===== config.mk =====
export PLATFORM = ihp-sg13g2
export DESIGN_NAME = buffered_join_flat
export DESIGN_NICKNAME = d
export VERILOG_FILES = /design/src/rtl/buffered_join_if.sv /design/src/rtl/buffered_join.sv /design/src/flat_wrapper.sv
export SDC_FILE = /design/constraint.sdc
export NUM_CORES = 1
export LEC_CHECK = 0
export BUFFER_PORTS_ARGS = -buffer_cell sg13g2_buf_2
export CORE_ASPECT_RATIO = 1.5
export CORE_MARGIN = 25
export CORE_UTILIZATION = 35
export CTS_CLUSTER_DIAMETER = 200
export DETAILED_ROUTE_END_ITERATION = 10
export PLACE_DENSITY = 0.64
export SYNTH_ARGS = -nofsm -noshare
export SYNTH_HDL_FRONTEND = slang
export SYNTH_SLANG_ARGS = --single-unit

===== constraint.sdc =====
create_clock -name clk -period 1.3 [get_ports clk]
set_input_delay 0.065 -clock clk [delete_from_list [all_inputs] [get_ports clk]]
set_output_delay 0.065 -clock clk [all_outputs]
set_load 0.02 [all_outputs]

===== src/rtl/buffered_join_if.sv =====
// buffered_join_if
//   Bundles the handshake signals of the buffered join: NumInputs valid/bp
//   producer lanes on one side and a single joined valid/bp output channel on
//   the other.
//
//   Handshake: a lane token is transferred on a rising clock edge when its
//   valid is 1 and its bp is 0. The joined token is transferred when
//   dout_valid is 1 and dout_bp is 0. bp = 1 means "not accepting".
//
//   Signals (lane i occupies bits [i*Width +: Width]):
//     din        producer lane data
//     din_valid  per-lane valid
//     din_bp     per-lane backpressure back to the producers
//     dout       joined token, lane i at [i*Width +: Width]
//     dout_valid joined token valid
//     dout_bp    consumer backpressure
//
//   Modports:
//     slave  - the join itself (consumes din, produces dout)
//     master - the environment (drives din and dout_bp)
interface buffered_join_if #(
    parameter int Width     = 8,
    parameter int NumInputs = 4
);
    logic [NumInputs*Width-1:0] din;
    logic [NumInputs-1:0]       din_valid;
    logic [NumInputs-1:0]       din_bp;
    logic [NumInputs*Width-1:0] dout;
    logic                       dout_valid;
    logic                       dout_bp;

    modport slave (
        input  din,
        input  din_valid,
        output din_bp,
        output dout,
        output dout_valid,
        input  dout_bp
    );

    modport master (
        output din,
        output din_valid,
        input  din_bp,
        input  dout,
        input  dout_valid,
        output dout_bp
    );
endinterface


===== src/rtl/buffered_join.sv =====
// buffered_join
//   Synchronises NumInputs independent producer lanes into one consumer.
//   Every lane owns a one-entry holding buffer, so lanes that arrive at
//   different times are parked until the last one shows up. The joined token
//   is the concatenation of one token per lane. The last arriving lane (and
//   any lane not yet held) is bypassed combinationally, so an aligned set of
//   lanes passes through in zero cycles at one token per cycle.
//
//   Ports:
//     clk    clock; all state updates on the rising edge
//     reset  synchronous, active-high; clears all held flags and forces
//            din_bp to all-ones and dout_valid to 0 while asserted
//     bus    buffered_join_if.slave (din/din_valid/din_bp, dout/dout_valid/
//            dout_bp)
//     held   per-lane held flag, exposed for observation
//
//   Build option:
//     BUFFERED_JOIN_REFILL_EN  when defined, a held lane may load a new token
//       in the same cycle its old token is consumed (din_bp[i] =
//       held[i] & ~fire), removing the bubble after each fire at the cost of
//       a combinational path dout_bp -> din_bp. When undefined, din_bp is
//       driven purely from registers.
module buffered_join #(
    parameter int Width     = 8,
    parameter int NumInputs = 4
) (
    input  logic                 clk,
    input  logic                 reset,
    buffered_join_if.slave       bus,
    output logic [NumInputs-1:0] held
);

    logic [NumInputs-1:0]       held_q;
    logic [Width-1:0]           buf_q [NumInputs];

    logic [NumInputs-1:0]       eff_valid;
    logic [NumInputs*Width-1:0] eff_data;
    logic                       join_valid;
    logic                       fire;

    // Each lane is presented either from its holding buffer or straight from
    // the input, whichever currently owns the lane's next token.
    always_comb begin
        eff_valid = held_q | bus.din_valid;
        eff_data  = '0;
        for (int i = 0; i < NumInputs; i++) begin
            eff_data[i*Width +: Width] = held_q[i] ? buf_q[i]
                                                   : bus.din[i*Width +: Width];
        end
    end

    // Reset gates the output combinationally so a partially gathered token
    // can never leak out while reset is asserted.
    assign join_valid     = ~reset & (&eff_valid);
    assign fire           = join_valid & ~bus.dout_bp;

    assign bus.dout       = eff_data;
    assign bus.dout_valid = join_valid;
    assign held           = held_q;

`ifdef BUFFERED_JOIN_REFILL_EN
    // A held lane reopens in the cycle its token leaves.
    assign bus.din_bp = reset ? {NumInputs{1'b1}} : (held_q & ~{NumInputs{fire}});
`else
    // Register-only backpressure: a lane stays closed for the whole cycle in
    // which its held token is consumed, costing one bubble per held lane.
    assign bus.din_bp = reset ? {NumInputs{1'b1}} : held_q;
`endif

    // Buffer contents are don't-care after reset, so only held_q is cleared.
    always_ff @(posedge clk) begin
        if (reset) begin
            held_q <= '0;
        end else begin
            for (int i = 0; i < NumInputs; i++) begin
                if (fire) begin
`ifdef BUFFERED_JOIN_REFILL_EN
                    // Drain and refill together when a held lane has a new
                    // token waiting; unheld lanes were consumed by bypass.
                    if (held_q[i] && bus.din_valid[i]) begin
                        held_q[i] <= 1'b1;
                        buf_q[i]  <= bus.din[i*Width +: Width];
                    end else begin
                        held_q[i] <= 1'b0;
                    end
`else
                    held_q[i] <= 1'b0;
`endif
                end else if (bus.din_valid[i] && !held_q[i]) begin
                    // Park a token that arrived before its partners. This
                    // also covers a complete set stalled by dout_bp, which
                    // keeps dout stable from the next edge on.
                    held_q[i] <= 1'b1;
                    buf_q[i]  <= bus.din[i*Width +: Width];
                end
            end
        end
    end

endmodule

===== src/flat_wrapper.sv =====
// flat-port wrapper written by rule: the top's interface ports become plain ports
module buffered_join_flat 
#(
    parameter int Width     = 8,
    parameter int NumInputs = 4
)
  (clk, reset, held, bus_din, bus_din_valid, bus_din_bp, bus_dout, bus_dout_valid, bus_dout_bp);
  buffered_join_if #(.Width(Width), .NumInputs(NumInputs)) bus_i ();
  input  logic clk;
  input  logic reset;
  output logic [NumInputs-1:0] held;
  input wire logic [$bits(bus_i.din)-1:0] bus_din;
  input wire logic [$bits(bus_i.din_valid)-1:0] bus_din_valid;
  output wire logic [$bits(bus_i.din_bp)-1:0] bus_din_bp;
  output wire logic [$bits(bus_i.dout)-1:0] bus_dout;
  output wire logic [$bits(bus_i.dout_valid)-1:0] bus_dout_valid;
  input wire logic [$bits(bus_i.dout_bp)-1:0] bus_dout_bp;
  assign bus_i.din = bus_din;
  assign bus_i.din_valid = bus_din_valid;
  assign bus_din_bp = bus_i.din_bp;
  assign bus_dout = bus_i.dout;
  assign bus_dout_valid = bus_i.dout_valid;
  assign bus_i.dout_bp = bus_dout_bp;
  buffered_join #(.Width(Width), .NumInputs(NumInputs)) u_core (.clk(clk), .reset(reset), .bus(bus_i), .held(held));
endmodule

==> impl_metrics.ini <==
[worst_setup_path]
worst-r2r-cell-count = 6
critical_path.endpoint_type = flop
r2r_start = u_core.held[2]$_SDFFE_PP0P_
max_incr_delay_on_cp_ps = 230
critical_path.reg2reg.endpoint = u_core.buf_q[2][7]$_DFFE_PP_
crit_family = simple AND/OR/NAND/NOR gates
critical_path_buf_inv_count = 2
arrival_ps = 1300
reg2reg_setup_slack_ps = 110
path_max_fanout = 8
worstSetupPathType = reg -> reg
critical_path.cell_chain = nor2_1 -> nor4_2 -> buf_8 -> buf_1 -> nand3_1 -> nand4_1
cpMaxStageDelayCell = sg13g2_dfrbpq_1
critPathRequiredTime_ps = 1410
critical_path.startpoint_type = flop

[place]
detailed_place.area_mm2 = 0.004901
port_buffers = 79
detailedPlace.worstSlack_ps = 125.0
gp_routability_congestion = 0.5079
placed_cells_incl_taps = 346
detailedPlacementHpwl_um = 7788

[clock_network]
cts_tree = done
tritoncts.num_buffers = 9
worst_skew_pair.late_latency_ps = 230
clkTransAtPathRegs_ps = 40
cts_sink_cnt = 36
cts_setup_buffers = 0
cts-root-to-sink-buffers = 2
clock_root_cell = sg13g2_buf_4
cts_h_tree_depth = 3

[power]
power.density_cell_area_mw_per_mm2 = 628.3
totalPowerFinal_mw = 3.176
switching_power_uw = 750.4
clkPwrFrac = 0.169
switching_share = 0.2363
intPower_mw = 2.425
seq_power_share = 0.609
power.combinational.fraction = 0.221
power.leakage_nw = 367.1
irDropWorstVdd_uv = 4195

[synth]
yosys_warnings = 1
count_of_mapped_cells_out_of_synthesis = 230
postSynth.topFlopCell = sg13g2_dfrbpq_1
yosys-top-cells-area = sg13g2_dfrbpq_1, sg13g2_mux2_1, sg13g2_nand3_1, sg13g2_a22oi_1, sg13g2_buf_1
mappedNetlistArea_mm2 = 0.003899
post-synth-top-area-fraction = 0.4524
synth_top_cell_by_area = sg13g2_dfrbpq_1
synth-seq-area-share = 0.4524
yosys.cell_count.top_type = sg13g2_nand3_1
synth_commonest_cells = sg13g2_nand3_1, sg13g2_mux2_1, sg13g2_dfrbpq_1
ys_types = 22
postSynthAreaPerCell_um2 = 16.95
yosys_register_bits = 36

[routing]
drc = 0
wirelength_um = 9602
drt_iter0_drc = 92
route.vias.total = 2036
routed_wire_length_per_instance_um = 26.75
avgViaCountPerCell = 5.671
drtPass1Iterations = 4
antenna_left = 0

[cells_and_area]
syn2layout_area_growth_pct = 29.64
insertedDiodeCount = 0
nNetsFinal = 396
post-route-cell-area_mm2 = 0.005055
layout.filler_cells = 676
finalNonFillerCells = 359
end_of_flow_core_utilization = 0.4743
multi_input_area_mm2 = 0.001976
drive_above_1_share = 0.2618
layout.area.seq_mm2 = 0.001764

[sta]
final_hold_viol_count = 0
totalNegativeSetupSlack_ps = 0
finalCritPeriodShare = 0.9183
setup-violations-final = 0
max_clock_freq_mhz = 837.7
setup_slack_ps = 106.2
fanout_violations = 0
fin_hold_ws_ps = 27.75
timing.clock.skew_ps = 5.340
final_period_minus_worst_setup_slack_ps = 1194
tightest_slew_ps = 351.0
grt_setup_unrepaired = no
relSlewSlack = 0.8600
finalMaxSlewViolations = 0

[min_path]
timing.hold.worst.start = bus_din[12]
hold-path-endpoint = u_core.buf_q[1][4]$_DFFE_PP_
whs_path_depth = 3
min-delay-path-class = in -> reg

[floorplanning]
floorplan.die.width_um = 136.2
floorplan.die_area_mm2 = 0.02441
floorplan.die.height_um = 179.3
nWellTaps = 0
io-pin-count = 80
floorplan.initialDensity = 0.3658
design.core.area_mm2 = 0.01066
std_cell_rows = 33

[grt]
initial_antenna_violation_count = 0
grt_start_max_net_pins = 9
grt_overflow_total = 0
gr-usage-all-layers = 0.05539
first_global_vias = 2117
grt_pass1_wl_um = 14640

[run]
cap_viol_max_count = 0

[run_status]
run_status = complete, no violations
## flip-flops by register name, summed over array words and instances (netlist names)
| register | cells |
|---|---|
| u_core.buf_q | 32 |
| u_core.held | 4 |
## routing by layer
layer | wire [µm] | share of wire | track usage | up-vias
Metal1 | - | - | - | 1105
Metal2 | 5524 | 0.58 | 0.1529 | 882
Metal3 | 3916 | 0.41 | 0.07712 | 47
Metal4 | 154 | 0.016 | 0 | 2
Metal5 | 7 | 0.00073 | 0 | -
## layout by cell type (no fill, tap or decap)
cell	Yosys	final
sg13g2_nand3_1	70	70
sg13g2_or2_1	2	2
sg13g2_nand2_1	5	5
sg13g2_o21ai_1	1	1
sg13g2_nor4_2	2	2
sg13g2_nor3_1	1	1
sg13g2_nand2b_1	3	3
sg13g2_nor4_1	4	4
sg13g2_buf_2	1	81
sg13g2_tiehi	1	36
sg13g2_nor2b_1	4	4
sg13g2_a21oi_1	1	1
sg13g2_nor3_2	1	1
sg13g2_inv_1	5	9
sg13g2_or4_1	1	1
sg13g2_and2_1	4	4
sg13g2_nand4_1	3	3
sg13g2_a22oi_1	23	23
sg13g2_nor2_1	7	7
sg13g2_buf_1	16	16
sg13g2_mux2_1	39	39
sg13g2_buf_8	0	1
sg13g2_dfrbpq_1	36	36
sg13g2_buf_4	0	9
## cell type report
class,count,area share
timing repair buffer,98,0.1730
inverter,5,0.005384
multi-input combinational,171,0.3909
sequential,36,0.3489
clock inverter,4,0.004307
tie,36,0.05169
clock buffer,9,0.02584
## what timing repair did
action,in CTS,in global routing
endpoints found under the hold margin,0,0
endpoints found under the setup margin,0,6
hold buffers,0,0
resized for setup,0,1
## cells by family after synthesis
| logic type | share of synthesized area |
|---|---|
| flip-flops | 0.4524 |
| other | 0.001862 |
| AO/OA/AOI/OAI | 0.06866 |
| AND/OR/NAND/NOR | 0.2565 |
| buffers and inverters | 0.03910 |
| multiplexers | 0.1815 |
## worst register-to-register path, stage delays in order (launching register included)
cell and delay, ps:
sg13g2_dfrbpq_1 230, sg13g2_nor2_1 120, sg13g2_nor4_2 230, sg13g2_buf_8 140, sg13g2_buf_1 170, sg13g2_nand3_1 130
sg13g2_nand4_1 60
## power groups by stage
stage	registers, mW	clock network, mW	logic, mW
2_1_floorplan	1.91	0	0.460
3_3_place_gp	1.95	0	0.695
3_5_place_dp	1.96	0	0.709
4_1_cts	1.94	0.550	0.714
5_1_grt	1.96	0.598	0.776
6_report	1.94	0.538	0.703
## how the worst max path moves through the flow
stage                                start                           end  depth (start not counted)
2_1_floorplan  u_core.held[1]$_SDFFE_PP0P_  u_core.buf_q[1][4]$_DFFE_PP_                          5
3_3_place_gp   u_core.held[2]$_SDFFE_PP0P_  u_core.buf_q[2][7]$_DFFE_PP_                          6
3_5_place_dp   u_core.held[2]$_SDFFE_PP0P_  u_core.buf_q[2][7]$_DFFE_PP_                          6
4_1_cts        u_core.held[3]$_SDFFE_PP0P_                  bus_dout[26]                          4
5_1_grt        u_core.held[2]$_SDFFE_PP0P_  u_core.buf_q[2][7]$_DFFE_PP_                          6
6_report       u_core.held[2]$_SDFFE_PP0P_  u_core.buf_q[2][7]$_DFFE_PP_                          6
Power figures use the tool's default switching activity.
